[src/rtl/peri.sv]
// Timer peripheral: scratch registers, a 64-bit mtime counter with compare
// and interrupt, and a single-cycle acknowledged register bus.
module peri (
    input  logic        clk,
    input  logic        cpurst,
    input  logic        regw,
    input  logic        regr,
    input  logic [31:0] adr,
    input  logic [31:0] wdata,
    output logic        ack,
    output logic [31:0] rdat,
    output logic        timer_irq
);

    localparam logic [31:0] ID_VAL = 32'h5045_5249;

    localparam logic [5:0] A_SCR0   = 6'h00;
    localparam logic [5:0] A_SCR1   = 6'h01;
    localparam logic [5:0] A_MTLO   = 6'h02;
    localparam logic [5:0] A_MTHI   = 6'h03;
    localparam logic [5:0] A_CMPLO  = 6'h04;
    localparam logic [5:0] A_CMPHI  = 6'h05;
    localparam logic [5:0] A_CTRL   = 6'h06;
    localparam logic [5:0] A_STATUS = 6'h07;
    localparam logic [5:0] A_ID     = 6'h08;

    logic [31:0] scratch0;
    logic [31:0] scratch1;
    logic [63:0] mtime;
    logic [63:0] mtimecmp;
    logic [1:0]  ctrl;
    logic        pend;
    logic [5:0]  idx;
    logic        wr_en;
    logic        rd_en;
    logic [31:0] rd_mux;
    logic        unused_adr;

    assign idx        = adr[7:2];
    assign unused_adr = ^{adr[31:8], adr[1:0]};

    // A simultaneous read and write performs the write only.
    assign wr_en = regw;
    assign rd_en = regr & ~regw;

    assign pend      = (mtime >= mtimecmp);
    assign timer_irq = pend & ctrl[1];

    always_comb begin
        rd_mux = 32'h0;
        case (idx)
            A_SCR0:   rd_mux = scratch0;
            A_SCR1:   rd_mux = scratch1;
            A_MTLO:   rd_mux = mtime[31:0];
            A_MTHI:   rd_mux = mtime[63:32];
            A_CMPLO:  rd_mux = mtimecmp[31:0];
            A_CMPHI:  rd_mux = mtimecmp[63:32];
            A_CTRL:   rd_mux = {30'h0, ctrl};
            A_STATUS: rd_mux = {31'h0, pend};
            A_ID:     rd_mux = ID_VAL;
            default:  rd_mux = 32'h0;
        endcase
    end

    always_ff @(posedge clk or posedge cpurst) begin
        if (cpurst) begin
            ack  <= 1'b0;
            rdat <= 32'h0;
        end else begin
            ack  <= regr | regw;
            rdat <= rd_en ? rd_mux : 32'h0;
        end
    end

    always_ff @(posedge clk or posedge cpurst) begin
        if (cpurst) begin
            scratch0 <= 32'h0;
            scratch1 <= 32'h0;
            mtimecmp <= 64'hFFFF_FFFF_FFFF_FFFF;
            ctrl     <= 2'b00;
        end else if (wr_en) begin
            case (idx)
                A_SCR0:  scratch0        <= wdata;
                A_SCR1:  scratch1        <= wdata;
                A_CMPLO: mtimecmp[31:0]  <= wdata;
                A_CMPHI: mtimecmp[63:32] <= wdata;
                A_CTRL:  ctrl            <= wdata[1:0];
                default: ;
            endcase
        end
    end

    // A write to either half wins over the increment; no carry that cycle.
    always_ff @(posedge clk or posedge cpurst) begin
        if (cpurst) begin
            mtime <= 64'h0;
        end else if (wr_en && idx == A_MTLO) begin
            mtime <= {mtime[63:32], wdata};
        end else if (wr_en && idx == A_MTHI) begin
            mtime <= {wdata, mtime[31:0]};
        end else if (ctrl[0]) begin
            mtime <= mtime + 64'd1;
        end
    end

endmodule

[config.mk]
export PLATFORM = ihp-sg13g2
export DESIGN_NAME = peri
export DESIGN_NICKNAME = d
export VERILOG_FILES = /design/src/rtl/peri.sv
export SDC_FILE = /design/constraint.sdc
export NUM_CORES = 1
export LEC_CHECK = 0
export ABC_AREA = 1
export BUFFER_PORTS_ARGS = -buffer_cell sg13g2_buf_2
export CORE_AREA = 30 30 244 247
export DETAILED_ROUTE_END_ITERATION = 16
export DIE_AREA = 0 0 274 277
export GPL_ROUTABILITY_DRIVEN = 0
export HOLD_SLACK_MARGIN = 0.1
export PLACE_DENSITY = 0.7
export SETUP_SLACK_MARGIN = 0.1
export SYNTH_ARGS = -nofsm -noshare
export SYNTH_HDL_FRONTEND = slang
export SYNTH_SLANG_ARGS = --single-unit
[constraint.sdc]
create_clock -name clk -period 6.7 [get_ports clk]
set_clock_uncertainty 0.1 [all_clocks]
set_input_delay 1.005 -clock clk [delete_from_list [all_inputs] [get_ports clk]]
set_output_delay 1.005 -clock clk [all_outputs]
set_load 0.02 [all_outputs]
==> qor.tcl, run 1 <==
set qor(unrepaired_setup_endpoints_after_global_routing) {no}
set qor(power.share.combinational_pct) 12.8
set qor(min_path_type) {reg -> reg}
set qor(syn_to_final_growth_pct) 10.9
set qor(tightest_slew_ns) 0.568
set qor(post_synth_main_area_contributors) {sg13g2_dfrbpq_1 49%, sg13g2_o21ai_1 9.7%, sg13g2_nand2_1 9.7%}
set qor(total_routed_wire_length_on_the_metal2_layer_um) 28000
set qor(rrSetupSlack_ns) 2.82
set qor(synth-main-ff-cell) {sg13g2_dfrbpq_1}
set qor(globalRouteOverflowTotal) 0
set qor(tap_cells) 0
set qor(pin_count) 102
set qor(crit_path_top_delay_cell) {sg13g2_nand4_1}
set qor(route.detailed.drc) 0
set qor(critPathCaptureType) {flip-flop}
set qor(die_x_um) 274
set qor(maximum_vdd_ir_drop_mv) 2.97
set qor(swShare_pct) 22.6
set qor(detail_route.wl_per_cell_um) 32.1
set qor(critical_path.max_stage_delay_ns) 0.53
set qor(power_density_nw_per_um2) 161
set qor(grt_pass1_wl_um) 83400
set qor(timing.hold.worst_path_depth) 2
set qor(synth_most_common_cell) {sg13g2_nand2_1}
set qor(dr.pass1.iters) 4
set qor(p_switching_uw) 912
set qor(core_area_um2) 46000
set qor(detailedRoute.firstIterationViolations) 896
set qor(metal3_demand_to_capacity_share_in_global_routing_pct) 13.8
set qor(min_delay_worst_endpoint) {mtimecmp[54]}
set qor(outcome) {completed}
set qor(top_cell_types_by_occurrence_after_synthesis) {301 x sg13g2_nand2_1, 242 x sg13g2_o21ai_1, 227 x sg13g2_dfrbpq_1}
set qor(use_metal4_pct) 0.804
set qor(grt_max_degree) 9
set qor(setup.worst_path.class) {reg -> reg}
set qor(cts_max_path_buffers) 3
set qor(max_freq_mhz) 258
set qor(crit_chain) {nand2_2, nor3_2, nand4_1, nor3_2, nand4_1, nor3_2, nand4_1, nor3_2, nand4_1, nor3_2, nand4_1, nor3_2, nand2_2, nand2_1, nand3_1, nand2_1, nand2_1}
set qor(final-setup-viol-count) 0
set qor(cp_max_fo) 5
set qor(fanout_violations) 0
set qor(ys_seq_area_share_pct) 49.2
set qor(max_cap_violations) 0
set qor(p_int_mw) 3.13
set qor(path_common_cell) {sg13g2_nor3_2}
set qor(synth_largest_type_area_fraction_pct) 49.2
set qor(cts_tree) {done}
set qor(num-fill-cells) 2558
set qor(dp_hpwl_um) 43600
set qor(total_number_of_vias) 12100
set qor(timing.final.crit_share_pct) 57.9
set qor(global_route.usage.metal2_pct) 24.2
set qor(start_util_pct) 49.1
set qor(io_buffer_count) 75
set qor(p_total_mw) 4.04
set qor(pwr-share-clk_pct) 30.4
set qor(total_negative_slack_for_setup_checks_ns) 0
set qor(cts-resized-gates) 0
set qor(insertedDiodeCount) 0
set qor(synth-seq-cells) 227
set qor(leakage_nw) 1440
set qor(critPathLaunchType) {flip-flop}
set qor(synthesis.yosys.warnings) 1
set qor(die_height_um) 277
set qor(final_layout_size_suffix_gt1_share_pct) 8.11
set qor(number_of_nets_with_antenna_violations_after_detailed_routing) 0
set qor(final.min_clock_period_ns) 3.88
set qor(routed_via_density) 7.00
set qor(timing.final.hold_violations) 0
set qor(worst_setup_hold_path_clk_slew_ns) 0.02
set qor(die_area_um2) 75900
set qor(worst_r2r_endpoint) {mtime[62]}
set qor(postSynthNetCount) 1641
set qor(headroom_to_the_max_slew_limit_pct) 77.3
set qor(postSynthCellCount) 1573
set qor(tritoncts_num_sinks) 227
set qor(required_time_worst_endpoint_ns) 6.78
set qor(synth_area_leader_cell) {sg13g2_dfrbpq_1}
set qor(synth.avg_cell_area_um2) 14.4
set qor(finalWirelength_um) 55400
set qor(postPlaceCellArea_um2) 23300
set qor(clk_latency_ns) 0.30
set qor(layout.cell_area.non_filler_um2) 25100
set qor(power.sequential.fraction_pct) 56.7
set qor(core.rowCount) 57
set qor(worst_r2r_path_depth) 17
set qor(ctsRootBufferMaster) {sg13g2_buf_8}
set qor(finish.net_count) 1792
set qor(synth.lib_cells_used.distinct) 30
set qor(post_cts_setup_repair_buffer_count) 0
set qor(worst_r2r_start) {mtime[1]}
set qor(routed-wl-metal3_um) 23000
set qor(number_of_antenna_violations_at_the_first_check_in_global_routing) 0
set qor(synthesis.area_um2) 22600
set qor(cts_buffers) 38
set qor(grt_use_total_pct) 9.40
set qor(min_from) {mtimecmp[54]}
set qor(metal4_wirelength_um) 4360
set qor(htree_num_levels) 3
set qor(number_of_global_route_vias_before_repair) 11500
set qor(arrival_time_reported_for_the_critical_path_endpoint_ns) 3.96
set qor(hold_buffers) 0
set qor(grt-busiest-layer) {Metal2}
set qor(timing_max_transition_violations_final) 0
-- worst max-delay path by stage --
| stage | from | end | slack (ns) | cells after the start |
|---|---|---|---|---|
| 6_report | mtime[1] | mtime[62] | 2.82 | 17 |
| 5_1_grt | mtime[0] | mtime[62] | 2.46 | 17 |
| 4_1_cts | mtime[1] | mtime[62] | 2.83 | 17 |
| 3_5_place_dp | adr[3] | mtime[26] | 2.81 | 16 |
| 3_3_place_gp | adr[3] | mtime[27] | 2.89 | 16 |
| 2_1_floorplan | cpurst | ack | 1.55 | 1 |
-- final cells by class --
type | instances | area (um2) | area share, %
inverter | 197 | 1080 | 4.32
multi-input combinational | 1048 | 9470 | 37.8
sequential | 227 | 11100 | 44.4
clock buffer | 42 | 1710 | 6.82
timing repair buffer | 212 | 1670 | 6.69
-- stage by stage --
step	util (%)	worst slack, ns	hold WS, ns	std cells
after CTS	54.4	2.83	0.189	1726
after floorplan	-	1.55	0.166	1573
after detailed placement	50.7	2.81	0.181	1684
final	54.4	2.82	0.188	1726
after global routing	54.4	2.46	0.200	1726
after global placement	50.7	2.89	0.178	1684
-- state kept, by name, summed over array words and instances, names as in the netlist --
| signal | count |
|---|---|
| mtime | 64 |
| mtimecmp | 64 |
| ack | 1 |
| scratch1 | 32 |
| ctrl | 2 |
| rdat | 32 |
| scratch0 | 32 |
-- placed cells by master (no fill, tap or decap) --
| cell type | synthesis | final |
|---|---|---|
| sg13g2_nand2_1 | 301 | 301 |
| sg13g2_o21ai_1 | 242 | 242 |
| sg13g2_dfrbpq_1 | 227 | 227 |
| sg13g2_inv_1 | 192 | 192 |
| sg13g2_buf_1 | 84 | 137 |
| sg13g2_a21oi_1 | 128 | 128 |
| sg13g2_nor2_1 | 83 | 83 |
| sg13g2_a22oi_1 | 82 | 82 |
| sg13g2_buf_2 | 3 | 75 |
| sg13g2_nand3_1 | 42 | 42 |
| sg13g2_a221oi_1 | 33 | 33 |
| sg13g2_buf_16 | 0 | 33 |
| sg13g2_nor3_1 | 26 | 26 |
| sg13g2_nand4_1 | 22 | 22 |
| sg13g2_xnor2_1 | 20 | 20 |
| sg13g2_nand2b_1 | 12 | 12 |
| sg13g2_nor3_2 | 11 | 11 |
| sg13g2_and2_1 | 11 | 11 |
| sg13g2_buf_8 | 9 | 9 |
| sg13g2_nor4_1 | 7 | 7 |
| sg13g2_nand3b_1 | 6 | 6 |
| sg13g2_inv_2 | 5 | 5 |
| sg13g2_a21o_1 | 5 | 5 |
| sg13g2_nand2_2 | 4 | 4 |
| sg13g2_nor2b_1 | 4 | 4 |
| sg13g2_nor2_2 | 2 | 2 |
| sg13g2_and3_1 | 2 | 2 |
| sg13g2_and4_1 | 2 | 2 |
| sg13g2_xor2_1 | 2 | 2 |
| sg13g2_nand2b_2 | 1 | 1 |
-- per-layer routing --
layer   part of all wire [%]  vias to the layer above
Metal1                     -                     5795
Metal2                    50                     5713
Metal3                    41                      573
Metal4                   7.9                        3
Metal5                  0.16                        -
-- critical path, delay by kind of cell (launching register included) --
| kind | cells | cell delay, ns |
|---|---|---|
| flops | 1 | 0.21 |
| simple gates | 17 | 3.43 |
-- cell families after synthesis --
family / synth area share [%]
XOR/XNOR: 1.41
AND/OR/NAND/NOR: 19.3
buffers and inverters: 8.87
flip-flops: 49.2
AO/OA/AOI/OAI: 21.2
-- power by group through the flow --
stage	logic (mW)	clock network, mW	registers (mW)
after CTS	0.508	1.23	2.29
after global routing	0.583	1.28	2.31
final	0.519	1.23	2.29
after floorplan	0.436	0	2.24
after global placement	0.486	0	2.30
after detailed placement	0.505	0	2.30
(Power assumes the default switching activity.)
==> inputs of run 2 (changes only) <==
==> constraint.sdc (replaced) <==
create_clock -name clk -period 3.8 [get_ports clk]
set_clock_uncertainty 0.1 [all_clocks]
set_input_delay 0.57 -clock clk [delete_from_list [all_inputs] [get_ports clk]]
set_output_delay 0.57 -clock clk [all_outputs]
set_load 0.02 [all_outputs]
==> qor.tcl, run 2 (synthesis results as in run 1) <==
set qor(core_area_um2) 46000
set qor(cp_max_fo) 5
set qor(globalRouteOverflowTotal) 0
set qor(tritoncts_num_sinks) 227
set qor(worstPathBufferInverterCount) 2
set qor(maximum_vdd_ir_drop_mv) 7.06
set qor(cts_buffers) 38
set qor(ctsRootBufferMaster) {sg13g2_buf_8}
set qor(dp_hpwl_um) 44100
set qor(timing_max_transition_violations_final) 0
set qor(final_cell_mix) {301 x sg13g2_nand2_1, 242 x sg13g2_o21ai_1, 227 x sg13g2_dfrbpq_1}
set qor(grt_max_degree) 9
set qor(required_time_worst_endpoint_ns) 3.87
set qor(post_cts_setup_repair_buffer_count) 0
set qor(dr.pass1.iters) 5
set qor(start_util_pct) 49.1
set qor(tap_cells) 0
set qor(fanout_violations) 0
set qor(critical_path.max_stage_delay_ns) 0.30
set qor(post-place-cells) 1698
set qor(routed_via_density) 7.06
set qor(insertedDiodeCount) 0
set qor(finalNonFillerCells) 1742
set qor(critical_path.top_delay_family) {simple AND/OR/NAND/NOR gates}
set qor(crit_chain) {nand2_2, nor3_2, nand4_1, nor3_2, nand4_1, buf_4, nor3_2, nand4_1, nor3_2, nand4_1, buf_1, nor3_2, nand4_1, nor2_2, nand2_2, xnor2_1, o21ai_1, nand2_1}
set qor(timing.final.hold_violations) 0
set qor(largestRegisters) {mtime: 64 flops, mtimecmp: 64 flops}
set qor(final.min_clock_period_ns) 3.38
set qor(timing.final.crit_share_pct) 88.9
set qor(total_negative_slack_for_setup_checks_ns) 0
set qor(die_area_um2) 75900
set qor(metal3_demand_to_capacity_share_in_global_routing_pct) 14.1
set qor(die_x_um) 274
set qor(critPathCaptureType) {flip-flop}
set qor(cts_tree) {done}
set qor(number_of_global_route_vias_before_repair) 11500
set qor(power_density_nw_per_um2) 283
set qor(unrepaired_setup_endpoints_after_global_routing) {no}
set qor(rrSetupSlack_ns) 0.42
set qor(htree_num_levels) 3
set qor(critPathLaunchType) {flip-flop}
set qor(hold_buffers) 0
set qor(number_of_antenna_violations_at_the_first_check_in_global_routing) 0
set qor(worst_setup_hold_path_clk_slew_ns) 0.03
set qor(tightest_slew_ns) 0.591
set qor(headroom_to_the_max_slew_limit_pct) 76.4
set qor(route.detailed.drc) 0
set qor(final_layout_size_suffix_gt1_share_pct) 8.27
set qor(pin_count) 102
set qor(io_buffer_count) 75
set qor(setup.worst_path.class) {reg -> reg}
set qor(mostFrequentLayoutCell) {sg13g2_nand2_1}
set qor(total_number_of_vias) 12300
set qor(core.rowCount) 57
set qor(detail_route.wl_per_cell_um) 32.2
set qor(min_path_type) {reg -> reg}
set qor(finalWirelength_um) 56200
set qor(grt_pass1_wl_um) 84000
set qor(finish.net_count) 1808
set qor(arrival_time_reported_for_the_critical_path_endpoint_ns) 3.45
set qor(detailedRoute.firstIterationViolations) 973
set qor(leakage_nw) 1430
set qor(grt-busiest-layer) {Metal2}
set qor(max_freq_mhz) 296
set qor(cts_max_path_buffers) 3
set qor(global_route.usage.metal2_pct) 24.8
set qor(number_of_nets_with_antenna_violations_after_detailed_routing) 0
set qor(crit_path_top_delay_cell) {sg13g2_nand4_1}
set qor(max_cap_violations) 0
set qor(outcome) {completed}
set qor(cts-resized-gates) 0
set qor(clk_latency_ns) 0.30
set qor(syn_to_final_growth_pct) 11.5
set qor(use_metal4_pct) 0.414
set qor(grt_use_total_pct) 9.52
set qor(die_height_um) 277
set qor(final-setup-viol-count) 0
[run 2: cell types whose count changed in the layout (fill, tap and decap cells not counted)]
| cell | change |
|---|---|
| sg13g2_buf_4 | +1 |
| sg13g2_inv_1 | -1 |
| sg13g2_buf_2 | +2 |
| sg13g2_inv_2 | +1 |
| sg13g2_buf_1 | +13 |
[run 2: cell type report]
type | count | area (um2)
Multi-Input combinational cell | 1048 | 9470
Inverter | 197 | 1080
Fill cell | 2591 | 20800
Clock buffer | 42 | 1710
Sequential cell | 227 | 11100
Timing Repair Buffer | 228 | 1800
[run 2: worst register-to-register path: cells and delay by family (launching register included)]
kind / cells / stage delay (ns)
simple gates: 14 / 2.42
buf+inv: 2 / 0.32
flops: 1 / 0.21
xor+xnor: 1 / 0.11
compound gates: 1 / 0.10
[run 2: worst paths after layout]
kind                              startpoint      endpoint  cells after the start
max in group asynchronous             cpurst  scratch1[28]                      6
worst max register to register      mtime[1]     mtime[46]                     18
worst min register to register  scratch0[19]  scratch0[19]                      2
worst min-delay path            scratch0[19]  scratch0[19]                      2
min in group asynchronous             cpurst       rdat[5]                      3
worst max-delay path                mtime[1]     mtime[46]                     18
[run 2: power by group]
part | internal (mW) | switching (mW) | total (mW)
Clock | 1.43 | 0.738 | 2.17
Sequential | 3.75 | 0.293 | 4.04
Combinational | 0.336 | 0.580 | 0.916
Total | 5.52 | 1.61 | 7.13
[run 2: metrics by stage]
stage          util, %  power, mW  setup WS [ns]  cell area, um2  hold WS (ns)
6_report          54.7       7.13          0.422           25200         0.190
2_1_floorplan        -       4.69          0.975           22600         0.166
3_5_place_dp      51.0       4.95          0.432           23400         0.181
5_1_grt           54.7       7.37          0.149           25200         0.197
3_3_place_gp      51.0       4.92          0.555           23400         0.176
4_1_cts           54.7       7.11          0.412           25200         0.190
[run 2: routing by layer]
layer	up-vias	routed length, um	share of wire, %
Metal1	5831	-	-
Metal2	5850	28000	50
Metal3	608	23700	42
Metal4	5	4430	7.9
Metal5	-	46	0.082
==> inputs of run 3 (changes only) <==
--- a/config.mk
+++ b/config.mk
@@ -7,9 +7,10 @@
 export LEC_CHECK = 0
 export ABC_AREA = 1
 export BUFFER_PORTS_ARGS = -buffer_cell sg13g2_buf_2
-export CORE_AREA = 30 30 244 247
+export CORE_AREA = 18 18 232 235
+export CTS_CLUSTER_SIZE = 4
 export DETAILED_ROUTE_END_ITERATION = 16
-export DIE_AREA = 0 0 274 277
+export DIE_AREA = 0 0 250 253
 export GPL_ROUTABILITY_DRIVEN = 0
 export HOLD_SLACK_MARGIN = 0.1
 export PLACE_DENSITY = 0.7
==> qor.tcl, run 3 (synthesis results as in run 1) <==
set qor(outcome) {complete, but fails checks}
set qor(violations) {fanout limit}
set qor(finalNonFillerCells) 1782
set qor(insertedDiodeCount) 0
set qor(mostFrequentLayoutCell) {sg13g2_nand2_1}
set qor(start_util_pct) 49.1
set qor(hold_buffers) 0
set qor(post-place-cells) 1700
set qor(timing_max_transition_violations_final) 0
set qor(final_layout_size_suffix_gt1_share_pct) 10.3
set qor(tightest_slew_ns) 0.678
set qor(grt_use_total_pct) 11.6
set qor(finish.net_count) 1844
set qor(htree_num_levels) 4
set qor(ctsRootBufferMaster) {sg13g2_buf_8}
set qor(number_of_antenna_violations_at_the_first_check_in_global_routing) 1
set qor(total_number_of_vias) 12300
set qor(final_cell_mix) {301 x sg13g2_nand2_1, 242 x sg13g2_o21ai_1, 227 x sg13g2_dfrbpq_1}
set qor(max_cap_violations) 0
set qor(max_freq_mhz) 301
set qor(required_time_worst_endpoint_ns) 3.97
set qor(total_routed_wire_length_on_the_metal2_layer_um) 28200
set qor(fanout_violations) 1
set qor(layout.cell_area.non_filler_um2) 27100
set qor(timing.final.hold_violations) 0
set qor(io_buffer_count) 75
set qor(route.detailed.drc) 0
set qor(power_density_nw_per_um2) 336
set qor(leakage_nw) 1380
set qor(min_path_type) {reg -> reg}
set qor(largestRegisters) {mtime: 64 flops, mtimecmp: 64 flops}
set qor(finalWirelength_um) 56100
set qor(postPlaceCellArea_um2) 23500
set qor(headroom_to_the_max_slew_limit_pct) 73.0
set qor(globalRouteOverflowTotal) 0
set qor(routed_via_density) 6.91
set qor(number_of_nets_with_antenna_violations_after_detailed_routing) 0
set qor(cp_max_fo) 5
set qor(syn_to_final_growth_pct) 20.1
set qor(unrepaired_setup_endpoints_after_global_routing) {no}
set qor(metal4_wirelength_um) 4440
set qor(grt_pass1_wl_um) 84700
set qor(number_of_global_route_vias_before_repair) 11800
set qor(dr.pass1.iters) 5
set qor(detailedRoute.firstIterationViolations) 892
set qor(core.rowCount) 57
set qor(final-setup-viol-count) 0
set qor(cts-resized-gates) 0
set qor(post_cts_setup_repair_buffer_count) 0
set qor(tap_cells) 0
set qor(critPathLaunchType) {flip-flop}
set qor(sequential_cell_area_um2) 11100
set qor(dp_hpwl_um) 42700
set qor(num-fill-cells) 2381
set qor(final.min_clock_period_ns) 3.33
set qor(dpl_worst_slack_ns) 0.596
set qor(cts_max_path_buffers) 3
set qor(core_area_um2) 46000
set qor(timing.final.ws_setup_ns) 0.474
set qor(die_x_um) 250
set qor(pin_count) 102
set qor(critPathCaptureType) {flip-flop}
set qor(multiInputGateArea_um2) 9470
set qor(cts_tree) {done}
set qor(setup.worst_path.class) {reg -> reg}
set qor(total_negative_slack_for_setup_checks_ns) 0
set qor(cts_buffers) 74
set qor(die_area_um2) 63300
set qor(detail_route.wl_per_cell_um) 31.5
set qor(routed-wl-metal3_um) 23400
set qor(clk_latency_ns) 0.39
set qor(maximum_vdd_ir_drop_mv) 8.91
set qor(worst_setup_hold_path_clk_slew_ns) 0.02
set qor(grt_max_degree) 17
set qor(die_height_um) 253
set qor(tritoncts_num_sinks) 227
set qor(timing.final.crit_share_pct) 87.5
set qor(arrival_time_reported_for_the_critical_path_endpoint_ns) 3.50
## run 3: final cells by class
type / count / area share, %
Clock buffer: 81 / 13.5
Clock inverter: 1 / 0.0201
Inverter: 197 / 3.99
Multi-Input combinational cell: 1048 / 34.9
Sequential cell: 227 / 41.0
Timing Repair Buffer: 228 / 6.66
## run 3: critical path, cell delays in order, from the launching register on
cell and delay (ns):
sg13g2_dfrbpq_1 0.22, sg13g2_nand2_2 0.11, sg13g2_nor3_2 0.19, sg13g2_nand4_1 0.24
sg13g2_nor3_2 0.17, sg13g2_nand4_1 0.28, sg13g2_nor3_2 0.15, sg13g2_nand4_1 0.25
sg13g2_nor3_2 0.20, sg13g2_buf_1 0.14, sg13g2_nand4_1 0.25, sg13g2_buf_1 0.14
sg13g2_nor3_2 0.11, sg13g2_nand3_1 0.19, sg13g2_nor3_2 0.15, sg13g2_nand3_1 0.10
sg13g2_nand2_1 0.05, sg13g2_nand3_1 0.07, sg13g2_nand2_1 0.05, sg13g2_nand2_1 0.04
## run 3: metrics by stage
stage	power, mW	util, %	hold slack (ns)
floorplan	4.69	-	0.166
detailed placement	4.95	51.0	0.182
global placement	4.92	51.0	0.177
finish	9.10	59.0	0.190
global route	9.36	59.0	0.196
CTS	9.08	59.0	0.189
## run 3: where the power goes
part,switching (mW),internal (mW)
combinational,0.590,0.337
clock,1.06,3.06
sequential,0.292,3.76
## run 3: worst paths after layout
path | startpoint | to | slack, ns | depth (start not counted)
worst max register to register | mtime[0] | mtime[49] | 0.47 | 19
worst min register to register | scratch0[11] | scratch0[11] | 0.19 | 2
min in group asynchronous | cpurst | mtimecmp[3] | 0.34 | 2
max in group asynchronous | cpurst | scratch1[19] | 2.22 | 6
worst min-delay path | scratch0[11] | scratch0[11] | 0.19 | 2
worst max-delay path | mtime[0] | mtime[49] | 0.47 | 19
## run 3: layer usage
layer / up-vias / share of wire, % / track usage (%)
Metal5: - / 0.14 / 0
Metal3: 608 / 42 / 17.4
Metal1: 5908 / - / -
Metal4: 12 / 7.9 / 1.15
Metal2: 5786 / 50 / 29.0
